The PDK used here is IHP SG13G2 with a modified .lib file: the timing, capacitance and power values were changed, while the .lef, .gds and wire RC files are unchanged. All results below are for the modified .lib, and differ from what the original PDK gives.

**src/rtl/adc_pkg.sv**
```systemverilog
// ----------------------------------------------------------------------------
// adc_pkg
// Shared constants, state type and helpers for the ADC128S022 emulator.
//   FRAME_BITS      : SCK falling edges per conversion frame
//   LEAD_ZEROS      : zero bits ahead of the 12-bit sample in the frame word
//   ADDR_FIRST_EDGE : falling-edge count at which the first address bit is taken
//   NUM_CH          : number of channel sample registers
// ----------------------------------------------------------------------------
package adc_pkg;

    localparam int FRAME_BITS      = 16;
    localparam int LEAD_ZEROS      = 4;
    localparam int ADDR_FIRST_EDGE = 3;
    localparam int NUM_CH          = 8;

    localparam int ADDR_W   = $clog2(NUM_CH);
    localparam int SAMPLE_W = FRAME_BITS - LEAD_ZEROS;
    localparam int CNT_W    = $clog2(FRAME_BITS);

    typedef enum logic {
        ST_IDLE   = 1'b0,
        ST_ACTIVE = 1'b1
    } state_e;

    // Frame word as shifted out MSB first: leading zeros, then the sample.
    function automatic logic [FRAME_BITS-1:0] make_word(input logic [SAMPLE_W-1:0] sample);
        return {{LEAD_ZEROS{1'b0}}, sample};
    endfunction

endpackage

```
**src/rtl/adc128s022_emu_if.sv**
```systemverilog
// ----------------------------------------------------------------------------
// adc128s022_emu_if
// Serial pins between an ADC128S022 master and the emulator.
//   adc_cs_n : chip select, low = frame active      (master -> slave)
//   adc_sck  : serial clock, idles high              (master -> slave)
//   din      : channel address bits                  (master -> slave)
//   dout     : conversion word, MSB first            (slave -> master)
//   dout_oe  : pad tri-state enable for dout         (slave -> master)
// ----------------------------------------------------------------------------
interface adc128s022_emu_if;

    logic adc_cs_n;
    logic adc_sck;
    logic din;
    logic dout;
    logic dout_oe;

    modport master (
        output adc_cs_n,
        output adc_sck,
        output din,
        input  dout,
        input  dout_oe
    );

    modport slave (
        input  adc_cs_n,
        input  adc_sck,
        input  din,
        output dout,
        output dout_oe
    );

endinterface

```
**src/rtl/adc128s022_emu_sync_edge.sv**
```systemverilog
// ----------------------------------------------------------------------------
// sync_edge
// STAGES-deep synchronizer for an asynchronous pin followed by an edge
// register that yields single-cycle rise/fall pulses.
//   clk, rst_n : system clock, asynchronous active-low reset
//   async_in   : asynchronous input pin
//   level      : synchronized level
//   rise, fall : one-cycle pulses on synchronized edges
// Edges are suppressed until the chain and edge register hold real samples
// after reset, so a pin already away from IDLE_VAL at reset release does not
// look like an edge.
// ----------------------------------------------------------------------------
module sync_edge #(
    parameter int   STAGES   = 2,
    parameter logic IDLE_VAL = 1'b0
) (
    input  logic clk,
    input  logic rst_n,
    input  logic async_in,
    output logic level,
    output logic rise,
    output logic fall
);

    logic [STAGES-1:0] sync_q, sync_d;
    logic              edge_q, edge_d;
    logic [STAGES:0]   prime_q, prime_d;

    assign sync_d[0] = async_in;
    for (genvar gi = 1; gi < STAGES; gi++) begin : g_chain
        assign sync_d[gi] = sync_q[gi-1];
    end

    always_comb begin
        edge_d  = sync_q[STAGES-1];
        prime_d = {prime_q[STAGES-1:0], 1'b1};
    end

    always_ff @(posedge clk or negedge rst_n) begin
        if (!rst_n) begin
            sync_q  <= {STAGES{IDLE_VAL}};
            edge_q  <= IDLE_VAL;
            prime_q <= '0;
        end else begin
            sync_q  <= sync_d;
            edge_q  <= edge_d;
            prime_q <= prime_d;
        end
    end

    assign level = sync_q[STAGES-1];
    assign rise  = prime_q[STAGES] &  level & ~edge_q;
    assign fall  = prime_q[STAGES] & ~level &  edge_q;

endmodule

```
**src/rtl/adc128s022_emu.sv**
```systemverilog
// ----------------------------------------------------------------------------
// adc128s022_emu
// Slave-side emulation of a TI ADC128S022: eight writable 12-bit channel
// registers served over the ADC's 16-clock serial frame.
//   clk_50, rst_n                    : system clock, async active-low reset
//   spi (slave)                      : adc_cs_n/adc_sck/din in, dout/dout_oe out
//   ch_wr_en/ch_wr_addr/ch_wr_data   : channel register write port
//   frame_done                       : one-cycle pulse per completed frame
//   frame_err                        : one-cycle pulse on cs_n rise mid-frame
//   cur_addr                         : channel the next frame will output
// The address received in frame N selects the sample of frame N+1. While
// cs_n stays low, frames repeat back to back.
// ----------------------------------------------------------------------------
module adc128s022_emu
    import adc_pkg::*;
#(
    parameter int SYNC_STAGES = 2
) (
    input  logic                 clk_50,
    input  logic                 rst_n,
    adc128s022_emu_if.slave      spi,
    input  logic                 ch_wr_en,
    input  logic [ADDR_W-1:0]    ch_wr_addr,
    input  logic [SAMPLE_W-1:0]  ch_wr_data,
    output logic                 frame_done,
    output logic                 frame_err,
    output logic [ADDR_W-1:0]    cur_addr
);

    localparam logic [CNT_W-1:0] CNT_ADDR_LO = CNT_W'(ADDR_FIRST_EDGE);
    localparam logic [CNT_W-1:0] CNT_ADDR_HI = CNT_W'(ADDR_FIRST_EDGE + ADDR_W - 1);
    localparam logic [CNT_W-1:0] CNT_LAST    = CNT_W'(FRAME_BITS - 1);

    // ---------------- pin synchronizers ----------------
    logic sck_level, sck_rise, sck_fall;
    logic cs_level,  cs_rise,  cs_fall;
    logic din_level, din_rise, din_fall;

    sync_edge #(.STAGES(SYNC_STAGES), .IDLE_VAL(1'b1)) u_sync_sck (
        .clk(clk_50), .rst_n(rst_n), .async_in(spi.adc_sck),
        .level(sck_level), .rise(sck_rise), .fall(sck_fall)
    );

    sync_edge #(.STAGES(SYNC_STAGES), .IDLE_VAL(1'b1)) u_sync_cs (
        .clk(clk_50), .rst_n(rst_n), .async_in(spi.adc_cs_n),
        .level(cs_level), .rise(cs_rise), .fall(cs_fall)
    );

    sync_edge #(.STAGES(SYNC_STAGES), .IDLE_VAL(1'b0)) u_sync_din (
        .clk(clk_50), .rst_n(rst_n), .async_in(spi.din),
        .level(din_level), .rise(din_rise), .fall(din_fall)
    );

    logic unused_sync;
    assign unused_sync = &{1'b0, sck_level, cs_level, din_rise, din_fall};

    // ---------------- channel sample registers ----------------
    logic [NUM_CH-1:0][SAMPLE_W-1:0] ch_reg_q, ch_reg_d;

    always_comb begin
        for (int i = 0; i < NUM_CH; i++) begin
            ch_reg_d[i] = ch_reg_q[i];
            if (ch_wr_en && (ch_wr_addr == ADDR_W'(i)))
                ch_reg_d[i] = ch_wr_data;
        end
    end

    // ---------------- frame FSM ----------------
    state_e                  state_q, state_d;
    logic [CNT_W-1:0]        fall_cnt_q, fall_cnt_d;
    logic [FRAME_BITS-1:0]   frame_word_q, frame_word_d;
    logic [ADDR_W-1:0]       addr_sh_q, addr_sh_d;
    logic [ADDR_W-1:0]       cur_addr_q, cur_addr_d;
    logic                    dout_q, dout_d;
    logic                    dout_oe_q, dout_oe_d;
    logic                    frame_done_q, frame_done_d;
    logic                    frame_err_q, frame_err_d;

    always_comb begin
        state_d      = state_q;
        fall_cnt_d   = fall_cnt_q;
        frame_word_d = frame_word_q;
        addr_sh_d    = addr_sh_q;
        cur_addr_d   = cur_addr_q;
        dout_oe_d    = dout_oe_q;
        frame_done_d = 1'b0;
        frame_err_d  = 1'b0;

        case (state_q)
            ST_IDLE: begin
                if (cs_fall) begin
                    state_d      = ST_ACTIVE;
                    // Loads read ch_reg_q, so a same-cycle write is not seen.
                    frame_word_d = make_word(ch_reg_q[cur_addr_q]);
                    fall_cnt_d   = '0;
                    addr_sh_d    = '0;
                    dout_oe_d    = 1'b1;
                end
            end
            ST_ACTIVE: begin
                if (cs_rise) begin
                    state_d     = ST_IDLE;
                    dout_oe_d   = 1'b0;
                    fall_cnt_d  = '0;
                    addr_sh_d   = '0;
                    frame_err_d = (fall_cnt_q != '0);
                end else begin
                    // Address bits arrive MSB first on three consecutive rises.
                    if (sck_rise && (fall_cnt_q >= CNT_ADDR_LO) && (fall_cnt_q <= CNT_ADDR_HI))
                        addr_sh_d = {addr_sh_q[ADDR_W-2:0], din_level};
                    if (sck_fall) begin
                        if (fall_cnt_q == CNT_LAST) begin
                            frame_done_d = 1'b1;
                            cur_addr_d   = addr_sh_q;
                            fall_cnt_d   = '0;
                            frame_word_d = make_word(ch_reg_q[addr_sh_q]);
                            addr_sh_d    = '0;
                        end else begin
                            fall_cnt_d = fall_cnt_q + CNT_W'(1);
                        end
                    end
                end
            end
            default: state_d = ST_IDLE;
        endcase

        dout_d = (state_d == ST_ACTIVE) ? frame_word_d[CNT_LAST - fall_cnt_d] : 1'b0;
    end

    always_ff @(posedge clk_50 or negedge rst_n) begin
        if (!rst_n) begin
            state_q      <= ST_IDLE;
            fall_cnt_q   <= '0;
            frame_word_q <= '0;
            addr_sh_q    <= '0;
            cur_addr_q   <= '0;
            dout_q       <= 1'b0;
            dout_oe_q    <= 1'b0;
            frame_done_q <= 1'b0;
            frame_err_q  <= 1'b0;
            ch_reg_q     <= '0;
        end else begin
            state_q      <= state_d;
            fall_cnt_q   <= fall_cnt_d;
            frame_word_q <= frame_word_d;
            addr_sh_q    <= addr_sh_d;
            cur_addr_q   <= cur_addr_d;
            dout_q       <= dout_d;
            dout_oe_q    <= dout_oe_d;
            frame_done_q <= frame_done_d;
            frame_err_q  <= frame_err_d;
            ch_reg_q     <= ch_reg_d;
        end
    end

    assign spi.dout    = dout_q;
    assign spi.dout_oe = dout_oe_q;
    assign frame_done  = frame_done_q;
    assign frame_err   = frame_err_q;
    assign cur_addr    = cur_addr_q;

endmodule

```
**src/flat_wrapper.sv**
```systemverilog
// flat-port wrapper written by rule: the top's interface ports become plain ports
module adc128s022_emu_flat import adc_pkg::*;
#(
    parameter int SYNC_STAGES = 2
)
  (clk_50, rst_n, ch_wr_en, ch_wr_addr, ch_wr_data, frame_done, frame_err, cur_addr, spi_adc_cs_n, spi_adc_sck, spi_din, spi_dout, spi_dout_oe);
  adc128s022_emu_if spi_i ();
  input  logic clk_50;
  input  logic rst_n;
  input  logic ch_wr_en;
  input  logic [ADDR_W-1:0] ch_wr_addr;
  input  logic [SAMPLE_W-1:0] ch_wr_data;
  output logic frame_done;
  output logic frame_err;
  output logic [ADDR_W-1:0] cur_addr;
  input wire logic [$bits(spi_i.adc_cs_n)-1:0] spi_adc_cs_n;
  input wire logic [$bits(spi_i.adc_sck)-1:0] spi_adc_sck;
  input wire logic [$bits(spi_i.din)-1:0] spi_din;
  output wire logic [$bits(spi_i.dout)-1:0] spi_dout;
  output wire logic [$bits(spi_i.dout_oe)-1:0] spi_dout_oe;
  assign spi_i.adc_cs_n = spi_adc_cs_n;
  assign spi_i.adc_sck = spi_adc_sck;
  assign spi_i.din = spi_din;
  assign spi_dout = spi_i.dout;
  assign spi_dout_oe = spi_i.dout_oe;
  adc128s022_emu #(.SYNC_STAGES(SYNC_STAGES)) u_core (.clk_50(clk_50), .rst_n(rst_n), .spi(spi_i), .ch_wr_en(ch_wr_en), .ch_wr_addr(ch_wr_addr), .ch_wr_data(ch_wr_data), .frame_done(frame_done), .frame_err(frame_err), .cur_addr(cur_addr));
endmodule
```
**config.mk**
```make
export PLATFORM = ihp-sg13g2
export DESIGN_NAME = adc128s022_emu_flat
export DESIGN_NICKNAME = d
export VERILOG_FILES = /design/src/rtl/adc_pkg.sv /design/src/rtl/adc128s022_emu_if.sv /design/src/rtl/adc128s022_emu_sync_edge.sv /design/src/rtl/adc128s022_emu.sv /design/src/flat_wrapper.sv
export SDC_FILE = /design/constraint.sdc
export NUM_CORES = 1
export LEC_CHECK = 0
export ABC_CLOCK_PERIOD_IN_PS = 3300
export BUFFER_PORTS_ARGS = -buffer_cell sg13g2_buf_4
export CAP_MARGIN = 0
export CORE_MARGIN = 20
export CORE_UTILIZATION = 60
export CTS_CLUSTER_SIZE = 4
export DETAILED_ROUTE_END_ITERATION = 6
export GPL_TIMING_DRIVEN = 0
export LIB_FILES = /design/modified/sg13g2_stdcell_typ_1p20V_25C.lib
export PLACE_DENSITY = 0.81
export SYNTH_ARGS = -nofsm -noshare
export SYNTH_HDL_FRONTEND = slang
export SYNTH_SLANG_ARGS = --single-unit
```
**constraint.sdc**
```tcl
create_clock -name clk_50 -period 3.3 [get_ports clk_50]
set_clock_uncertainty 0.05 [all_clocks]
set_input_delay 0.165 -clock clk_50 [delete_from_list [all_inputs] [get_ports clk_50]]
set_output_delay 0.165 -clock clk_50 [all_outputs]
set_load 0.02 [all_outputs]
```
**ihp-sg13g2_excerpts/config.mk**
```make
# Excerpt of ihp-sg13g2/config.mk
# The design's config.mk overrides what is set with ?=.
export DONT_USE_CELLS += \
sg13g2_lgcp_1 \
sg13g2_sighold \
sg13g2_slgcp_1 \
sg13g2_dfrbp_2
export CORE_MARGIN ?= 17.5
export PLACE_DENSITY ?= 0.65
export MIN_ROUTING_LAYER    ?= Metal2
export MAX_ROUTING_LAYER    ?= Metal5
```
**ihp-sg13g2_excerpts/tech.lef**
```lef
# Excerpt of ihp-sg13g2/lef/sg13g2_tech.lef
LAYER Metal2
  TYPE ROUTING ;
  DIRECTION VERTICAL ;
  PITCH 0.48 ;
  WIDTH 0.20 ;
END Metal2
LAYER Metal3
  TYPE ROUTING ;
  DIRECTION HORIZONTAL ;
  PITCH 0.42 ;
  WIDTH 0.20 ;
END Metal3
LAYER Metal4
  TYPE ROUTING ;
  DIRECTION VERTICAL ;
  PITCH 0.48 ;
  WIDTH 0.20 ;
END Metal4
LAYER Metal5
  TYPE ROUTING ;
  DIRECTION HORIZONTAL ;
  PITCH 0.42 ;
  WIDTH 0.20 ;
END Metal5
# Excerpt of ihp-sg13g2/lef/sg13g2_stdcell.lef
SITE CoreSite
  CLASS CORE ;
  SIZE 0.48 BY 3.78 ;
END CoreSite
```
**ihp-sg13g2_excerpts/setRC.tcl**
```tcl
# Excerpt of ihp-sg13g2/setRC.tcl
# kohm/um and pF/um, for estimates until the routed wires are extracted.
set_layer_rc -layer Metal2 -resistance 2.53519E-03 -capacitance 1.69121E-04
set_layer_rc -layer Metal3 -resistance 1.54329E-03 -capacitance 1.82832E-04
set_layer_rc -layer Metal4 -resistance 6.31424E-04 -capacitance 1.66454E-04
set_layer_rc -layer Metal5 -resistance 6.84051E-04 -capacitance 8.57431E-05
set_wire_rc -signal -resistance 2.07259E-03 -capacitance 1.73072E-04
set_wire_rc -clock -resistance 2.48603E-03 -capacitance 1.44812E-04
```
**ihp-sg13g2_excerpts/modified/cells.lib**
```liberty
/* modified .lib (not the original values) */
/* Excerpt of the modified library that the flow read. Cells: for some kinds of gate, the type with
   the most instances after synthesis of run 1. It also covers part of the worst setup path after
   layout of run 1. Delay tables are given for some arcs of that path, cut to the rows and columns
   near its slews and loads. Where several tables fit an arc's edges, the slowest sets its delay;
   tables that set no delay on this path are left out. The other tables are samples, cut to their
   first index points. Other cells, attributes and tables are omitted. */
/* /design/modified/sg13g2_stdcell_typ_1p20V_25C.lib (modified) */
library (sg13g2_stdcell_typ_1p20V_25C) {
  delay_model : table_lookup;
  capacitive_load_unit (1,pf);
  leakage_power_unit : "1pW";
  time_unit : "1ns";
  voltage_unit : "1V";
  nom_voltage : 1.2;
  power_lut_template (POWER_7x7ds1) {
    variable_1 : input_transition_time;
    variable_2 : total_output_net_capacitance;
  }
  lu_table_template (TIMING_DELAY_7x7ds1) {
    variable_1 : input_net_transition;
    variable_2 : total_output_net_capacitance;
  }
  power_lut_template (passive_POWER_7x1ds1) {
    variable_1 : input_transition_time;
  }
  cell (sg13g2_a21oi_1) {
    area : 9.072;
    cell_leakage_power : 76.6996;
    pin (Y) {
      direction : "output";
      function : "!((A1*A2)+B1)";
    }
    pin (A1) {
      direction : "input";
      capacitance : 0.00262211;
      rise_capacitance : 0.00259775;
      fall_capacitance : 0.00264647;
    }
    pin (A2) {
      direction : "input";
      capacitance : 0.00265306;
      rise_capacitance : 0.00269336;
      fall_capacitance : 0.00261275;
    }
    pin (B1) {
      direction : "input";
      capacitance : 0.00250411;
      rise_capacitance : 0.00256546;
      fall_capacitance : 0.00244278;
    }
  }
  cell (sg13g2_a22oi_1) {
    area : 10.8486;
    pin (Y) {
      direction : "output";
      function : "!((A1*A2)+(B1*B2))";
      timing () {
        related_pin : "B1";
        timing_sense : negative_unate;
        timing_type : combinational;
        when : "(A1 * !A2)";
        cell_rise (TIMING_DELAY_7x7ds1) {
          index_1 ("0.0186, 0.0966");
          index_2 ("0.001, 0.0234, 0.039");
          values ( \
            "0.0387683, 0.128714, 0.19005", \
            "0.0595636, 0.153154, 0.214681" \
          );
        }
      }
    }
    pin (A1) {
      direction : "input";
      capacitance : 0.00270014;
      rise_capacitance : 0.0026801;
      fall_capacitance : 0.00272019;
    }
    pin (A2) {
      direction : "input";
      capacitance : 0.00269325;
      rise_capacitance : 0.00273794;
      fall_capacitance : 0.00264857;
    }
    pin (B1) {
      direction : "input";
      capacitance : 0.00264295;
      rise_capacitance : 0.00276229;
      fall_capacitance : 0.00252361;
    }
    pin (B2) {
      direction : "input";
      capacitance : 0.00262339;
      rise_capacitance : 0.00267855;
      fall_capacitance : 0.00256824;
    }
  }
  cell (sg13g2_and2_1) {
    area : 9.072;
    cell_leakage_power : 92.1987;
    pin (X) {
      direction : "output";
      function : "(A*B)";
      timing () {
        related_pin : "A";
        timing_sense : positive_unate;
        timing_type : combinational;
        cell_rise (TIMING_DELAY_7x7ds1) {
          index_1 ("0.0186, 0.0966, 0.174");
          index_2 ("0.001, 0.0234");
          values ( \
            "0.0623196, 0.126977", \
            "0.092578, 0.15815", \
            "0.112434, 0.178783" \
          );
        }
      }
    }
    pin (A) {
      direction : "input";
      capacitance : 0.00272054;
      rise_capacitance : 0.00272248;
      fall_capacitance : 0.00271859;
    }
    pin (B) {
      direction : "input";
      capacitance : 0.00271365;
      rise_capacitance : 0.00277077;
      fall_capacitance : 0.00265653;
    }
  }
  cell (sg13g2_buf_1) {
    area : 7.2576;
    cell_leakage_power : 138.999;
    pin (X) {
      direction : "output";
      function : "A";
      internal_power () {
        related_pin : "A";
        rise_power (POWER_7x7ds1) {
          index_1 ("0.0186, 0.0966");
          index_2 ("0.001, 0.0234");
          values ( \
            "0.00485726, 0.00520576", \
            "0.00462659, 0.00491224" \
          );
        }
      }
    }
    pin (A) {
      direction : "input";
      capacitance : 0.00205968;
      rise_capacitance : 0.00208638;
      fall_capacitance : 0.00203299;
    }
  }
  cell (sg13g2_buf_2) {
    area : 9.072;
    pin (X) {
      direction : "output";
      function : "A";
      timing () {
        related_pin : "A";
        timing_sense : positive_unate;
        timing_type : combinational;
        cell_rise (TIMING_DELAY_7x7ds1) {
          index_1 ("0.0186, 0.0966, 0.174, 0.3294, 0.6408");
          index_2 ("0.001, 0.0468, 0.078");
          values ( \
            "0.0386871, 0.0870794, 0.117277", \
            "0.0645208, 0.113659, 0.143824", \
            "0.0812358, 0.131396, 0.161607", \
            "0.105426, 0.158505, 0.188224", \
            "0.138647, 0.198547, 0.227954" \
          );
        }
      }
    }
    pin (A) {
      direction : "input";
      capacitance : 0.00238353;
      rise_capacitance : 0.00242333;
      fall_capacitance : 0.00234372;
    }
  }
  cell (sg13g2_dfrbpq_1) {
    area : 48.9888;
    cell_leakage_power : 495.201;
    pin (Q) {
      direction : "output";
      function : "IQ";
      timing () {
        related_pin : "CLK";
        timing_sense : non_unate;
        timing_type : rising_edge;
        cell_rise (TIMING_DELAY_7x7ds1) {
          index_1 ("0.0186, 0.0966, 0.174");
          index_2 ("0.001, 0.0234");
          values ( \
            "0.0969134, 0.137365", \
            "0.120207, 0.161015", \
            "0.136122, 0.176855" \
          );
        }
      }
    }
    pin (CLK) {
      direction : "input";
      capacitance : 0.00312974;
      rise_capacitance : 0.00335537;
      fall_capacitance : 0.0028665;
      internal_power () {
        rise_power (passive_POWER_7x1ds1) {
          index_1 ("0.0186, 0.0966, 0.174");
          values ( \
            "0.0082851, 0.00799537, 0.00801517" \
          );
        }
      }
    }
    pin (D) {
      direction : "input";
      capacitance : 0.00160417;
      rise_capacitance : 0.00159277;
      fall_capacitance : 0.00161558;
    }
    pin (RESET_B) {
      direction : "input";
      capacitance : 0.00574793;
      rise_capacitance : 0.00575915;
      fall_capacitance : 0.00573857;
    }
    ff (IQ,IQN) {
      clear : "RESET_B'";
      clocked_on : "CLK";
      next_state : "D";
    }
  }
  cell (sg13g2_inv_1) {
    area : 5.4432;
    cell_leakage_power : 52.2927;
    pin (Y) {
      direction : "output";
      function : "!(A)";
      timing () {
        related_pin : "A";
        timing_sense : negative_unate;
        timing_type : combinational;
        cell_rise (TIMING_DELAY_7x7ds1) {
          index_1 ("0.0186, 0.0966");
          index_2 ("0.001, 0.0234, 0.039");
          values ( \
            "0.0172743, 0.0713134, 0.107635", \
            "0.0334601, 0.106998, 0.144767" \
          );
        }
      }
    }
    pin (A) {
      direction : "input";
      capacitance : 0.00223661;
      rise_capacitance : 0.00227698;
      fall_capacitance : 0.00219625;
    }
  }
  cell (sg13g2_mux2_1) {
    area : 18.144;
    cell_leakage_power : 310.387;
    pin (X) {
      direction : "output";
      function : "(!S*A0)+(S*A1)";
      internal_power () {
        related_pin : "S";
        rise_power (POWER_7x7ds1) {
          index_1 ("0.0186, 0.0966");
          index_2 ("0.001, 0.0234");
          values ( \
            "0.00626297, 0.00652559", \
            "0.00619995, 0.00644924" \
          );
        }
      }
    }
    pin (A0) {
      direction : "input";
      capacitance : 0.00255811;
      rise_capacitance : 0.00259717;
      fall_capacitance : 0.00251903;
    }
    pin (A1) {
      direction : "input";
      capacitance : 0.00265384;
      rise_capacitance : 0.00269275;
      fall_capacitance : 0.00261493;
    }
    pin (S) {
      direction : "input";
      capacitance : 0.00464629;
      rise_capacitance : 0.00468886;
      fall_capacitance : 0.00460371;
    }
  }
  cell (sg13g2_mux4_1) {
    area : 38.1024;
    pin (X) {
      direction : "output";
      function : "(A0*(!S0*!S1))+(A1*(S0*!S1))+(A2*(!S0*S1))+(A3*(S0*S1))";
      timing () {
        related_pin : "S0";
        timing_sense : negative_unate;
        timing_type : combinational;
        when : "(A2 * !A3 * S1)";
        cell_fall (TIMING_DELAY_7x7ds1) {
          index_1 ("0.174, 0.3294");
          index_2 ("0.001, 0.0234");
          values ( \
            "0.215539, 0.282532", \
            "0.246384, 0.313219" \
          );
        }
      }
    }
    pin (A0) {
      direction : "input";
      capacitance : 0.00255981;
      rise_capacitance : 0.00259981;
      fall_capacitance : 0.00251981;
    }
    pin (A1) {
      direction : "input";
      capacitance : 0.00253896;
      rise_capacitance : 0.00257651;
      fall_capacitance : 0.00250142;
    }
    pin (A2) {
      direction : "input";
      capacitance : 0.00255857;
      rise_capacitance : 0.00259698;
      fall_capacitance : 0.00252016;
    }
    pin (A3) {
      direction : "input";
      capacitance : 0.00261539;
      rise_capacitance : 0.00265272;
      fall_capacitance : 0.00257804;
    }
    pin (S0) {
      direction : "input";
      capacitance : 0.00758888;
      rise_capacitance : 0.00904421;
      fall_capacitance : 0.00613355;
    }
    pin (S1) {
      direction : "input";
      capacitance : 0.00461661;
      rise_capacitance : 0.00466744;
      fall_capacitance : 0.00456578;
    }
  }
  cell (sg13g2_nand2_1) {
    area : 7.2576;
    cell_leakage_power : 106.432;
    pin (Y) {
      direction : "output";
      function : "!(A*B)";
      timing () {
        related_pin : "A";
        timing_sense : negative_unate;
        timing_type : combinational;
        cell_fall (TIMING_DELAY_7x7ds1) {
          index_1 ("0.0186, 0.0966");
          index_2 ("0.001, 0.0234, 0.039");
          values ( \
            "0.020803, 0.085658, 0.129639", \
            "0.0365225, 0.114263, 0.158822" \
          );
        }
      }
    }
    pin (A) {
      direction : "input";
      capacitance : 0.00268391;
      rise_capacitance : 0.00272271;
      fall_capacitance : 0.00264512;
    }
    pin (B) {
      direction : "input";
      capacitance : 0.00276965;
      rise_capacitance : 0.00287931;
      fall_capacitance : 0.00265999;
    }
  }
  cell (sg13g2_nor2_1) {
    area : 7.2576;
    cell_leakage_power : 109.459;
    pin (Y) {
      direction : "output";
      function : "!(A+B)";
      timing () {
        related_pin : "A";
        timing_sense : negative_unate;
        timing_type : combinational;
        cell_rise (TIMING_DELAY_7x7ds1) {
          index_1 ("0.0186, 0.0966");
          index_2 ("0.001, 0.0234");
          values ( \
            "0.0289441, 0.119313", \
            "0.0452713, 0.140788" \
          );
        }
      }
    }
    pin (A) {
      direction : "input";
      capacitance : 0.00331434;
      rise_capacitance : 0.00328328;
      fall_capacitance : 0.00334541;
    }
    pin (B) {
      direction : "input";
      capacitance : 0.00318178;
      rise_capacitance : 0.00326212;
      fall_capacitance : 0.00310142;
    }
  }
  cell (sg13g2_o21ai_1) {
    area : 9.072;
    cell_leakage_power : 173.497;
    pin (Y) {
      direction : "output";
      function : "!((A1+A2)*B1)";
      timing () {
        related_pin : "A1";
        timing_sense : negative_unate;
        timing_type : combinational;
        cell_rise (TIMING_DELAY_7x7ds1) {
          index_1 ("0.0186, 0.0966, 0.174");
          index_2 ("0.001, 0.0234");
          values ( \
            "0.0641678, 0.214682", \
            "0.0915344, 0.245791", \
            "0.109329, 0.272414" \
          );
        }
      }
    }
    pin (A1) {
      direction : "input";
      capacitance : 0.00289953;
      rise_capacitance : 0.00297919;
      fall_capacitance : 0.00281987;
    }
    pin (A2) {
      direction : "input";
      capacitance : 0.00287292;
      rise_capacitance : 0.00303368;
      fall_capacitance : 0.00271215;
    }
    pin (B1) {
      direction : "input";
      capacitance : 0.00276028;
      rise_capacitance : 0.00283767;
      fall_capacitance : 0.00268289;
    }
  }
  cell (sg13g2_or2_1) {
    area : 9.072;
    cell_leakage_power : 82.7244;
    pin (X) {
      direction : "output";
      function : "(A+B)";
      timing () {
        related_pin : "A";
        timing_sense : positive_unate;
        timing_type : combinational;
        cell_rise (TIMING_DELAY_7x7ds1) {
          index_1 ("0.0186, 0.0966");
          index_2 ("0.001, 0.0234, 0.039");
          values ( \
            "0.0462207, 0.10032, 0.135935", \
            "0.0766949, 0.131223, 0.166881" \
          );
        }
      }
    }
    pin (A) {
      direction : "input";
      capacitance : 0.0021725;
      rise_capacitance : 0.00216418;
      fall_capacitance : 0.00218081;
    }
    pin (B) {
      direction : "input";
      capacitance : 0.00202147;
      rise_capacitance : 0.00206708;
      fall_capacitance : 0.00197584;
    }
  }
  cell (sg13g2_tiehi) {
    area : 7.2576;
    cell_leakage_power : 71.4213;
    pin (L_HI) {
      direction : "output";
      function : "1";
    }
  }
  cell (sg13g2_xnor2_1) {
    area : 14.5152;
    cell_leakage_power : 241.511;
    pin (Y) {
      direction : "output";
      function : "!(A^B)";
      timing () {
        related_pin : "A";
        timing_sense : non_unate;
        timing_type : combinational;
        cell_rise (TIMING_DELAY_7x7ds1) {
          index_1 ("0.0186, 0.0966");
          index_2 ("0.001, 0.0234, 0.039");
          values ( \
            "0.0505884, 0.173366, 0.257003", \
            "0.0762022, 0.203282, 0.287257" \
          );
        }
      }
    }
    pin (A) {
      direction : "input";
      capacitance : 0.00579044;
      rise_capacitance : 0.00582463;
      fall_capacitance : 0.00575626;
    }
    pin (B) {
      direction : "input";
      capacitance : 0.00524096;
      rise_capacitance : 0.0052629;
      fall_capacitance : 0.00521902;
    }
  }
}
```
(results with the modified .lib)
After elaboration in Yosys (flattened, before gate mapping)
Index checks and enable logic that the tools add are counted.

word-level totals
  logic and storage cells = 104
  register bits after elaboration = 141
  output and inout bits = 7
  bits of input ports = 21

operators by class
  equal/unequal tests = 10
  bitwise logic cells = 14
  order comparisons = 5
  add/sub/neg operators = 2
  reduce and logical (&&, ||, !) cells = 14
  mux-type cells = 35

operators by type and width
  kind                 count
  $bmux 12 s3          2
  $mux 16              4
  $pmux 16 s2          1
  $mux 12              2
  $mux 4               4
  $mux 3               5
  $eq 3x3->1 const B   4
  $mux 1               12
  $logic_and 1x1->1    10
  $and 1x1->1          8
  $lt 3x4->1 const B   2
  $pmux 4 s2           1
  $eq 3x2->1 const B   2
  $not 1->1            6
  $pmux 3 s2           1
  $lt 4x5->1 const B   1
  $add 4x1->4 const B  1
  $bmux 1 s4           1
  $eq 4x4->1 const B   1
  $ge 4x2->1 const B   1
  $le 4x3->1 const B   1
  $ne 2x1->1 const B   2
  $pmux 1 s2           2
  $reduce_and 4->1     1
  other kinds (5)      5

Longest topological paths before layout
Gate-level depths: netlist of run 1.

  word-level depth = 10
  gate-level depth with buffers = 12
  mapped depth without buffers = 9

Modules after synthesis
A second synthesis of run 1 with hierarchy kept.

unflattened totals
  cells, all modules = 541
  area total of the unflattened synthesis = 13213.9 um2

by module, submodules not included
  module                             area an instance (um2)  seq. area each (um2)  times used  cells each
  adc128s022_emu                     12170.7                 6221.6                1           506
  sync_edge at u_core.u_sync_cs ...  352.0                   293.9                 2           12
  sync_edge at u_core.u_sync_din     339.3                   293.9                 1           11

Least setup slack after synthesis of run 1
OpenSTA, ideal clock, no wires.

  kind = register -> register
  start point = register u_core.fall_cnt_q[1]
  end point = register u_core.dout_q (netlist: u_core.spi.dout)
  path slack = 2.222 ns
  data required time = 3.172 ns
  buffers on the path = 3
  data arrival time = 0.950 ns
  library setup time = 0.078 ns
  cell stages (with the launch flop) = 12
  period minus slack after synthesis = 1.078 ns
  path through = dfrbpq_1 -> buf_16 -> and4_1 -> and4_1 -> buf_8 -> o21ai_1 -> buf_4 -> nand2_1 -> o21ai_1 -> a21o_1 -> nor4_2 -> a221oi_1

on the way
  longest elaborated chain between the ends = 9
  elaborated cells between the ends (all ways) = 15
  classes of those cells = add/sub (2); eq/ne (1); mux (12)

ends and longest elaborated chain
  element                                    RTL line                                      RTL
  from (decl)                                adc128s022_emu.sv:70                          logic [CNT_W-1:0] fall_cnt_q, fall_cnt_d;
  from (signal assigned)                     adc128s022_emu.sv:144                         fall_cnt_q <= fall_cnt_d;
  $add 4x1->4 or $eq 4x4->1 (tied branches)  adc128s022_emu.sv:119, adc128s022_emu.sv:112
  $mux 4                                     adc128s022_emu.sv:112                         if (fall_cnt_q == CNT_LAST) begin
  $mux 4                                     adc128s022_emu.sv:111                         if (sck_fall) begin
  $mux 4                                     adc128s022_emu.sv:101                         if (cs_rise) begin
  $pmux 4 s2                                 adc128s022_emu.sv:89                          case (state_q)
  $sub 4x4->4                                adc128s022_emu.sv:127                         dout_d = (state_d == ST_ACTIVE) ? frame_word_d[CNT_LAST - fall_cnt_d] : 1'b0;
  $bmux 1 s4 *                               adc128s022_emu.sv:127
  $mux 1 (implied by the code) *             adc128s022_emu.sv:127
  $mux 1 *                                   adc128s022_emu.sv:127
  via u_core.dout_d                          adc128s022_emu.sv:74                          logic dout_q, dout_d;
  to (signal assigned)                       adc128s022_emu.sv:148                         dout_q <= dout_d;
  to (decl)                                  adc128s022_emu.sv:74

Mark *: on every way through the listed nets, which the timed path passes. The rest lies on a longest branch. The select of a mux whose other input is x is not followed.
A chain may end at the register's enable or synchronous reset.

Worst setup path in the final report of run 1
  start point = register u_core.cur_addr_q[0] (netlist: u_core.cur_addr[0])
  end point = register u_core.frame_word_q[8]

on the way
  longest elaborated chain between the ends = 4

ends and longest elaborated chain
  element                        RTL line               RTL
  from (decl)                    adc128s022_emu.sv:73   logic [ADDR_W-1:0] cur_addr_q, cur_addr_d;
  from (signal assigned)         adc128s022_emu.sv:147  cur_addr_q <= cur_addr_d;
  $bmux 12 s3                    adc128s022_emu.sv:94   frame_word_d = make_word(ch_reg_q[cur_addr_q]);
  $mux 12 (implied by the code)  adc128s022_emu.sv:94
  $mux 16                        adc128s022_emu.sv:91   if (cs_fall) begin
  $pmux 16 s2                    adc128s022_emu.sv:89
  via u_core.frame_word_d[8]     adc128s022_emu.sv:71   logic [FRAME_BITS-1:0] frame_word_q, frame_word_d;
  to (signal assigned)           adc128s022_emu.sv:145  frame_word_q <= frame_word_d;
  to (decl)                      adc128s022_emu.sv:71

The timed path passes the listed nets, and every way through them passes these cells. The select of a mux whose other input is x is not followed.

The excerpt's cells in the synthesized netlist of run 1
cells by type
  library cell      count  area (um2)
  dfrbpq_1          138    6760.5
  mux2_1            118    2141.0
  mux4_1            48     1828.9
  buf_1             33     239.5
  nand2_1           24     174.2
  and2_1            17     154.2
  o21ai_1           16     145.2
  a21oi_1           11     99.8
  nor2_1            11     79.8
  buf_2             9      81.6
  a22oi_1           8      86.8
  inv_1             8      43.5
  or2_1             5      45.4
  xnor2_1           2      29.0
  tiehi             1      7.3
  other types (19)  66     836.4
  all cells         515    12753.1

Worst setup path after layout of run 1, arc by arc
Extracted parasitics: loads include the wires, and delays are computed at the effective capacitance, not at the whole load.

start of the path
  kind = register -> register
  launch clock arrival = 0.2326 ns

arc by arc
  library cell  pins    edge in and out  input wire delay (ns)  slew at the input (ns)  fanout  load capacitance (pF)  arc delay (ns)
  dfrbpq_1      CLK->Q  rise->rise       0.0000                 0.0176                  2       0.0138                 0.1195
  buf_1         A->X    rise->rise       0.0001                 0.0399                  4       0.0498                 0.1362
  buf_2         A->X    rise->rise       0.0011                 0.1432                  3       0.0264                 0.1020
  buf_1         A->X    rise->rise       0.0003                 0.0457                  8       0.0876                 0.2096
  buf_2         A->X    rise->rise       0.0030                 0.2481                  3       0.0245                 0.1190
  buf_1         A->X    rise->rise       0.0002                 0.0454                  8       0.0978                 0.2295
  mux4_1        S0->X   rise->fall       0.0023                 0.2763                  1       0.0050                 0.2479
  mux2_1        A1->X   fall->fall       0.0001                 0.0398                  1       0.0099                 0.1122
  a22oi_1       B1->Y   fall->rise       0.0002                 0.0444                  1       0.0050                 0.0621
  nand2_1       A->Y    rise->fall       0.0000                 0.0575                  1       0.0028                 0.0342

at the end point
  data arrival time = 1.6119 ns
  data required time = 3.4044 ns
  path slack = 1.7924 ns

(results with the modified .lib)
==> flow_summary.ini, run 1 <==
[run_status]
status = finished with violations
violations = max-fanout violations

[clock_network]
cts_tree = done
cts.sinks = 138
clkTransAtPathRegs_ns = 0.02
cts_setup_buffers = 0
clk_latency_ns = 0.23
holdBufCountCts = 3
cts_resized = 0
h-tree-depth = 5
cts_made_buffers = 49
cts_root_buf = buf_8
clock_path_buffers = 3

[detailed_routing]
drt_first_pass_iters = 5
viasPerCell = 7.626
drtAntennaViolNets = 0
drtIter0Drc = 330
wl_per_cell_um = 40.17
drc = 0
routed_wl_um = 25790
dr_wl_metal3_um = 10840
metal4_length_um = 1215
wl_metal2_um = 13720
num_vias = 4896

[layout]
final_nets = 655
design_area_sq_um = 15030
fill_cells = 732
regArea_sq_um = 6760
drive_gt1_share_pct = 15.11
antenna_cells = 0
multi_input_area_sq_um = 5445
syn_to_final_growth_pct = 17.87

[setup_path]
reg2reg_to = u_core.frame_word_q[8]
crit_buf_inv = 5
cp-end-kind = flop
cp.required_ns = 3.40
reg2reg_depth = 9
crit_chain = buf_1, buf_2, buf_1, buf_2, buf_1, mux4_1, mux2_1, a22oi_1, nand2_1
slowest_delay_ns = 0.25
r2r-start = u_core.cur_addr[0]
crit_family = buffers and inverters
cpMostUsedCell = buf_1
arrival_ns = 1.61
r2r_setup_slack_ns = 1.79
path_max_fanout = 8
start_kind = flop
critPathKind = flop to flop
crit_slowest_cell = mux4_1

[grt]
overflow = 0
grt_max_degree = 17
grt_pass1_vias = 5126
grt_pass1_wl_um = 39230
grtUsageTotal_pct = 10.26
antenna_found_initial = 0

[timing]
period_minus_slack_ns = 1.508
drv_fanout = 1
worst_slew_pin_slew_ns = 0.2810
rsz0062_at_grt = no
finalHoldViolations = 0
fin_setup_tns_ns = 0
drv_slew = 0
timing.final.crit_share_pct = 45.68
max_freq_mhz = 663.3
finalSetupViolCount = 0
relSlewSlack_pct = 88.79

[synthesis]
syn_area_per_cell_sq_um = 24.76
synth_compound_area_share_pct = 3.896
synth.most_common_cell = dfrbpq_1
synth_area_leaders = dfrbpq_1 53%, mux2_1 17%, mux4_1 14%
synthXorXnorAreaFrac_pct = 0.2276
netlist_top_cells_count = 138 x dfrbpq_1, 118 x mux2_1, 48 x mux4_1, 33 x buf_1, 24 x nand2_1
synth_nets = 536
yosys.cell_types.count = 34
syn_inst = 515
synth_top_area_share_pct = 53.01
synthSimpleGateAreaFrac_pct = 7.284
yosysSeqAreaShare_pct = 53.01
netlist_area_sq_um = 12750
synth_ff_type = dfrbpq_1
synth_comb_area_leader = multiplexers
yosysTopAreaCell = dfrbpq_1
synth-seq-cells = 138
yosysWarningCount = 1
muxShareOfSynthArea_pct = 31.29

[min_path]
min-delay-start = u_core.u_sync_cs.sync_q[0]
hold_path_end = u_core.u_sync_cs.sync_q[1]
min_delay_path_depth = 0
hold_path_class = flop to flop

[floorplanning]
die_area_sq_um = 34520
tap_cells = 0
start_util_pct = 62.70
core_sq_um = 20340
die_w_um = 185.8
die_h_um = 185.8
std_cell_rows = 37
io-pin-count = 28

[run]
drv_cap = 0

[placed_design]
dp_hpwl_um = 17800
place.port_buffers = 15
placed_area_sq_um = 13330
gp_congestion = 0.4761

[power]
p_per_area_nw_per_um2 = 308.1
ir_worst_vdd_mv = 5.851
p_leak_nw = 568.1
power_mw = 4.631
==> sequential cells by signal, summed over array words and instances, names as in the netlist, 2 cells and up <==
signal / cells
u_core.addr_sh_q: 3
u_core.ch_reg_q: 96
u_core.cur_addr: 3
u_core.fall_cnt_q: 4
u_core.frame_word_q: 16
u_core.u_sync_cs.sync_q: 2
u_core.u_sync_din.sync_q: 2
u_core.u_sync_sck.prime_q: 2
u_core.u_sync_sck.sync_q: 2
==> area by class of cell <==
cell class	instances	share of cell area (%)
flip-flops and latches	138	44.97
inverters	11	0.4345
plain buffers	48	3.162
repair buffers	68	4.188
multi-input cells	317	36.22
tie cells	1	0.04828
clock buffers	59	10.97
==> per-layer routing <==
layer   vias up  part of all wire, %  track usage (%)
Metal1     2317                    -                -
Metal2     2369                   53            26.81
Metal3      206                   42            15.38
Metal4        4                  4.7           0.1708
Metal5        -                0.062                0
==> report_power, final <==
part / switching (mW) / total [mW] / internal, mW
Clock: 0.613 / 1.92 / 1.31
Sequential: 0.156 / 2.16 / 2.01
Combinational: 0.261 / 0.545 / 0.284
==> stage by stage <==
stage	hold WS, ns	worst slack, ns	instances	utilization [%]
2_1_floorplan	0.06299	2.222	515	-
3_3_place_gp	0.06337	2.077	530	63.77
3_5_place_dp	0.06351	1.806	580	65.55
4_1_cts	0.05702	1.756	642	73.90
5_1_grt	0.06467	1.677	642	73.90
6_report	0.06610	1.792	642	73.90
==> cells in the final DEF, fill, tap and decap left out <==
cell           instances
a21o_1                 5
a221oi_1               7
inv_1                  8
xnor2_1                2
nor2_2                 1
buf_2                  9
buf_16                17
and2_1                17
dfrbpq_1             138
nor2b_1                7
nand2b_1               6
nand2_2                2
nor3_1                 7
inv_2                  3
dlygate4sd3_1          3
and3_1                 4
nand3b_1               5
nor2_1                11
nand2_1               24
nand3_1                3
nand4_1                3
a22oi_1                8
nor4_1                 2
buf_8                 37
a21oi_1               11
buf_1                 83
tiehi                  1
or2_1                  5
mux2_2                 1
mux4_1                48
o21ai_1               16
nor4_2                 1
and4_1                 3
mux2_1               118
buf_4                 26
==> kinds of logic (layout without fill, tap and decap cells) <==
kind of cell | Yosys count | in the layout
AOI/OAI and AO/OA | 47 | 47
and+or+nand+nor | 101 | 101
buffers and inverters | 59 | 186
xor gates and xnor gates | 2 | 2
muxes | 167 | 167
other | 1 | 1
DFF | 138 | 138
==> how the worst max path moves through the flow <==
stage	startpoint	end	slack (ns)	cells after the start
2_1_floorplan	u_core.fall_cnt_q[1]	u_core.spi.dout	2.22	11
3_3_place_gp	u_core.cur_addr[0]	u_core.spi.dout	2.08	8
3_5_place_dp	u_core.cur_addr[0]	u_core.frame_word_q[8]	1.81	9
4_1_cts	u_core.cur_addr[0]	u_core.frame_word_q[8]	1.76	9
5_1_grt	u_core.cur_addr[0]	u_core.frame_word_q[8]	1.68	9
6_report	u_core.cur_addr[0]	u_core.frame_word_q[8]	1.79	9
Note: power is estimated with default switching activity, not from simulation.
==> inputs of run 2 (changes only) <==
Settings changed: ABC_CLOCK_PERIOD_IN_PS 3300 to 1400.
Clock period 3.3 ns to 1.4 ns, I/O delays scaled along.
(results with the modified .lib)
==> run 2 against run 1 <==
Effect of this change:
- combinational power up 140%
- the run still ends with max-fanout violations unresolved
- critical path type unchanged
- maximum frequency up 11%
- largest cell class unchanged
- register-to-register slack worse by 1.7 ns
- critical endpoint is now u_core.spi.dout
==> flow_summary.ini, run 2 (same netlist as run 1, synthesis figures left out) <==
[run_status]
status = finished with violations
violations = max-fanout violations

[power]
ir_worst_vdd_mv = 11.26
p_leak_nw = 555.0
power_mw = 10.97
p_per_area_nw_per_um2 = 717.2

[floorplanning]
io-pin-count = 28
die_w_um = 185.8
die_area_sq_um = 34520
start_util_pct = 62.70
tap_cells = 0
std_cell_rows = 37
die_h_um = 185.8
core_sq_um = 20340

[timing]
finalHoldViolations = 0
relSlewSlack_pct = 89.96
period_minus_slack_ns = 1.354
timing.final.crit_share_pct = 96.70
rsz0062_at_grt = no
worst_hold_slack_ns = 0.001581
drv_fanout = 1
worst_slew_pin_slew_ns = 0.2518
finalSetupViolCount = 0
max_freq_mhz = 738.6
drv_slew = 0

[grt]
grtUsageTotal_pct = 10.53
overflow = 0
grt_max_degree = 17
grt_pass1_vias = 5267
antenna_found_initial = 0
grt_pass1_wl_um = 40230

[clock_network]
clock_path_buffers = 3
h-tree-depth = 5
clk_latency_ns = 0.23
clkTransAtPathRegs_ns = 0.02
cts_made_buffers = 49
cts_tree = done
cts.sinks = 138
cts_root_buf = buf_8

[detailed_routing]
viasPerCell = 7.618
drtAntennaViolNets = 0
drc = 0
routed_wl_um = 26490
drt_first_pass_iters = 5
dr_wl_metal3_um = 11090
metal4_length_um = 1380
num_vias = 5005
wl_per_cell_um = 40.32
drtIter0Drc = 396
wl_metal2_um = 13990

[setup_path]
r2r_setup_slack_ns = 0.05
slowest_delay_ns = 0.17
reg2reg_depth = 13
cp.required_ns = 1.50
arrival_ns = 1.45
reg2reg_to = u_core.spi.dout
crit_slowest_cell = and4_1
start_kind = flop
crit_family = simple AND/OR/NAND/NOR gates
path_max_fanout = 8
cp-end-kind = flop
critPathKind = flop to flop
r2r-start = u_core.fall_cnt_q[0]
crit_buf_inv = 5
crit_chain = buf_8, buf_1, and4_1, and4_1, buf_8, o21ai_1, buf_4, buf_4, nand2_1, o21ai_1, a21o_1, nor4_2, a221oi_1

[placed_design]
dp_hpwl_um = 17800
place.port_buffers = 15
dp.cells = 580
gp_congestion = 0.4761

[layout]
final_cell_mix = 138 x dfrbpq_1, 118 x mux2_1, 75 x buf_1, 48 x mux4_1, 37 x buf_8
final_nets = 670
syn_to_final_growth_pct = 19.89
reg_top3 = u_core.ch_reg_q: 96 flops, u_core.frame_word_q: 16 flops, u_core.fall_cnt_q: 4 flops
drive_gt1_share_pct = 16.13
final_cells = 657
antenna_cells = 0
fill_cells = 715
final_common_cell = dfrbpq_1
largest_reg_flops = 96
largest_register = u_core.ch_reg_q

[min_path]
min-delay-start = ch_wr_data[10]
hold_path_end = u_core.ch_reg_q[58]
min_delay_path_depth = 2
hold_path_class = primary input to flop

[run]
drv_cap = 0
==> run 2: cell count changes in the layout (fill, tap and decap cells not counted) <==
cell,before,now
dlygate4sd3_1,3,17
buf_1,83,75
buf_2,9,17
buf_4,26,27
==> run 2: repair_timing <==
action                                  in CTS  in global routing
resized for setup                            6                  4
hold buffers                                17                  0
pin swaps                                    1                  3
setup buffers                                1                  1
endpoints found under the hold margin       65                  0
endpoints found under the setup margin       6                  5
==> run 2: per-layer routing <==
layer	vias up	global-route usage [%]	part of all wire, %
Metal1	2350	-	-
Metal2	2441	27.24	53
Metal3	206	15.55	42
Metal4	8	0.7619	5.2
Metal5	-	0	0.14
==> run 2: power by group <==
part           switching [mW]  internal, mW
clock                    1.44          3.08
sequential              0.381          4.73
combinational           0.627         0.697
total                    2.45          8.51
==> run 2: worst max path at each step <==
stage / cells after the start / to / from / slack [ns]
4_1_cts: 11 / u_core.spi.dout / u_core.fall_cnt_q[1] / 0.004
3_3_place_gp: 8 / u_core.spi.dout / u_core.cur_addr[0] / 0.18
5_1_grt: 9 / u_core.frame_word_q[8] / u_core.cur_addr[0] / 0.001
2_1_floorplan: 11 / u_core.spi.dout / u_core.fall_cnt_q[1] / 0.32
3_5_place_dp: 9 / u_core.frame_word_q[8] / u_core.cur_addr[0] / -0.09
6_report: 13 / u_core.spi.dout / u_core.fall_cnt_q[0] / 0.05
==> run 2: area by class of cell <==
class	count	area [sq um]	area share [%]
clock buffers	59	1649	10.79
tie cells	1	7.258	0.04747
plain buffers	47	468.1	3.062
repair buffers	84	894.5	5.850
multi-input cells	317	5445	35.61
flip-flops and latches	138	6760	44.22
inverters	11	65.32	0.4272
==> run 2: worst register-to-register path, delay by kind of cell, from the launching register on <==
kind | cells | stage delay [ns]
flops | 1 | 0.12
buf+inv | 5 | 0.36
compound gates | 4 | 0.30
simple gates | 4 | 0.45
==> run 2: through the flow <==
| step | util, % | setup slack [ns] | area (sq um) | setup TNS (ns) |
|---|---|---|---|---|
| final | 75.17 | 0.04613 | 15290 | 0 |
| after global routing | 75.17 | 0.001007 | 15290 | 0 |
| after CTS | 75.11 | 0.004182 | 15280 | 0 |
| after detailed placement | 65.55 | -0.09373 | 13330 | -0.3662 |
| after global placement | 63.77 | 0.1766 | 12970 | 0 |
| after floorplan | - | 0.3223 | 12750 | 0 |
==> inputs of run 3 (changes only) <==
Settings changed: SETUP_SLACK_MARGIN set to 0.5.
(results with the modified .lib)
==> run 3 against run 2 <==
Effect of this change:
- the flow still finishes with violations (max-fanout violations)
- count of clock-buffer cells in the layout up 1
- hold slack better by 0.014 ns
- critical endpoint unchanged
- final area up 4.6%
==> flow_summary.ini, run 3 (same netlist as run 1, synthesis figures left out) <==
[run_status]
status = finished with violations
violations = max-fanout violations

[timing]
max_freq_mhz = 806.8
worst_slew_pin_slew_ns = 0.2573
finalSetupViolCount = 0
fin_setup_tns_ns = 0
drv_slew = 0
relSlewSlack_pct = 89.74
rsz0062_at_grt = yes
drv_fanout = 1
finalHoldViolations = 0
timing.final.crit_share_pct = 88.53
period_minus_slack_ns = 1.239

[detailed_routing]
drtAntennaViolNets = 0
num_vias = 5142
viasPerCell = 7.507
wl_per_cell_um = 37.40
routed_wl_um = 25620
drt_first_pass_iters = 4
drtIter0Drc = 351
drc = 0

[power]
combPwrFrac_pct = 12.9
p_per_area_nw_per_um2 = 691.7
seqPwrFrac_pct = 46.1
clock_power_share_pct = 41.0
intPower_mw = 8.601
p_sw_share_pct = 22.23
p_switching_mw = 2.458
p_leak_nw = 534.9
ir_worst_vdd_mv = 12.18

[min_path]
min-delay-start = ch_wr_data[11]
min_delay_path_depth = 2
hold_path_class = primary input to flop
hold_path_end = u_core.ch_reg_q[83]

[setup_path]
reg2reg_to = u_core.spi.dout
cp-startpoint = u_core.u_sync_cs.prime_q[2]
crit_slowest_cell = dfrbpq_2
slowest_delay_ns = 0.13
reg2reg_depth = 12
crit_chain = nand3b_1, and4_1, buf_8, o21ai_1, buf_1, buf_1, buf_2, nand2_2, and2_1, a221oi_1, nor2_1, a221oi_1
r2r_setup_slack_ns = 0.16
arrival_ns = 1.33
cp.required_ns = 1.49
r2r-start = u_core.u_sync_cs.prime_q[2]
cp-end-kind = flop
critPathKind = flop to flop
start_kind = flop
path_max_fanout = 6

[layout]
syn_to_final_growth_pct = 25.38
final_common_cell = dfrbpq_1
reg_top3 = u_core.ch_reg_q: 96 flops, u_core.frame_word_q: 16 flops, u_core.fall_cnt_q: 4 flops
final_nets = 697
drive_gt1_share_pct = 21.61
largest_reg_flops = 96
final_cell_mix = 135 x dfrbpq_1, 118 x mux2_1, 77 x buf_1, 57 x buf_8, 48 x mux4_1
fill_cells = 640
design_area_sq_um = 15990
largest_register = u_core.ch_reg_q
antenna_cells = 0

[grt]
grt_pass1_wl_um = 38950
grtUsageTotal_pct = 10.06
antenna_found_initial = 0
grt_busiest_layer = Metal2
grt_use_metal2_pct = 26.43
overflow = 0
use_metal4_pct = 0.3941
grt_max_degree = 17
use_metal3_pct = 14.81
grt_pass1_vias = 5233

[run]
drv_cap = 0

[floorplanning]
std_cell_rows = 37
core_sq_um = 20340
tap_cells = 0
io-pin-count = 28
die_h_um = 185.8
die_area_sq_um = 34520
die_w_um = 185.8
start_util_pct = 62.70

[clock_network]
cts_made_buffers = 49
clkTransAtPathRegs_ns = 0.02
cts_root_buf = buf_8
clock_path_buffers = 3
h-tree-depth = 5
cts_tree = done
clk_latency_ns = 0.23
cts.sinks = 138

[placed_design]
place.port_buffers = 15
gp_congestion = 0.4723
placed_area_sq_um = 13360
dp_hpwl_um = 17260
## run 3: cell types whose count changed in the layout (fill, tap and decap cells not counted), sizes merged
cell | before | now
buf | 173 | 203
dlygate4sd3 | 17 | 15
## run 3: worst max-delay path: cells and delay by family (launching register included)
family	cells	cell delay, ns
and+or+nand+nor	5	0.41
AOI/OAI and AO/OA	3	0.34
buffers and inverters	4	0.25
DFF	1	0.13
## run 3: repair_timing
action,4_1_cts,5_1_grt
pin swaps,11,8
setup buffers,24,8
resized for setup,68,21
endpoints found under the setup margin,24,23
hold buffers,15,0
endpoints found under the hold margin,72,0
## run 3: how the worst max path moves through the flow
stage / slack (ns) / to
final: 0.16 / u_core.spi.dout
after global routing: 0.13 / u_core.spi.dout
after CTS: 0.25 / u_core.spi.dout
after detailed placement: 0.002 / u_core.frame_word_q[10]
after global placement: 0.17 / u_core.spi.dout
after floorplan: 0.37 / u_core.spi.dout
## run 3: area by class of cell
| cell class | instances | area [sq um] | share of cell area, % |
|---|---|---|---|
| buffer | 48 | 647.7 | 4.051 |
| timing repair buffer | 110 | 1355 | 8.476 |
| sequential | 138 | 6766 | 42.31 |
| inverter | 11 | 70.76 | 0.4425 |
| clock buffer | 60 | 1657 | 10.36 |
| tie | 1 | 7.258 | 0.04539 |
| multi-input combinational | 317 | 5487 | 34.31 |
## run 3: power by group through the flow
stage               Sequential, mW  Clock, mW  Combinational, mW
floorplan                     4.97          0              0.896
global placement              5.05          0               1.15
detailed placement            5.08          0               1.22
CTS                           5.08       4.53               1.35
global route                  5.15       4.73               1.54
finish                        5.10       4.53               1.43
## run 3: metrics by stage
step	hold slack (ns)	instances	utilization, %	setup WS (ns)	power (mW)
after global routing	0.0006281	685	78.61	0.1279	11.42
after global placement	0.06449	530	63.96	0.1702	6.194
after floorplan	0.03998	515	-	0.3679	5.864
after detailed placement	0.06336	578	65.68	0.002015	6.307
after CTS	0.002332	677	77.79	0.2499	10.96
final	0.01555	685	78.61	0.1606	11.06
## run 3: routing by layer
layer | share of wire, % | wire [um]
Metal2 | 53 | 13630
Metal3 | 41 | 10600
Metal4 | 5.4 | 1390
Metal5 | 0 | 0
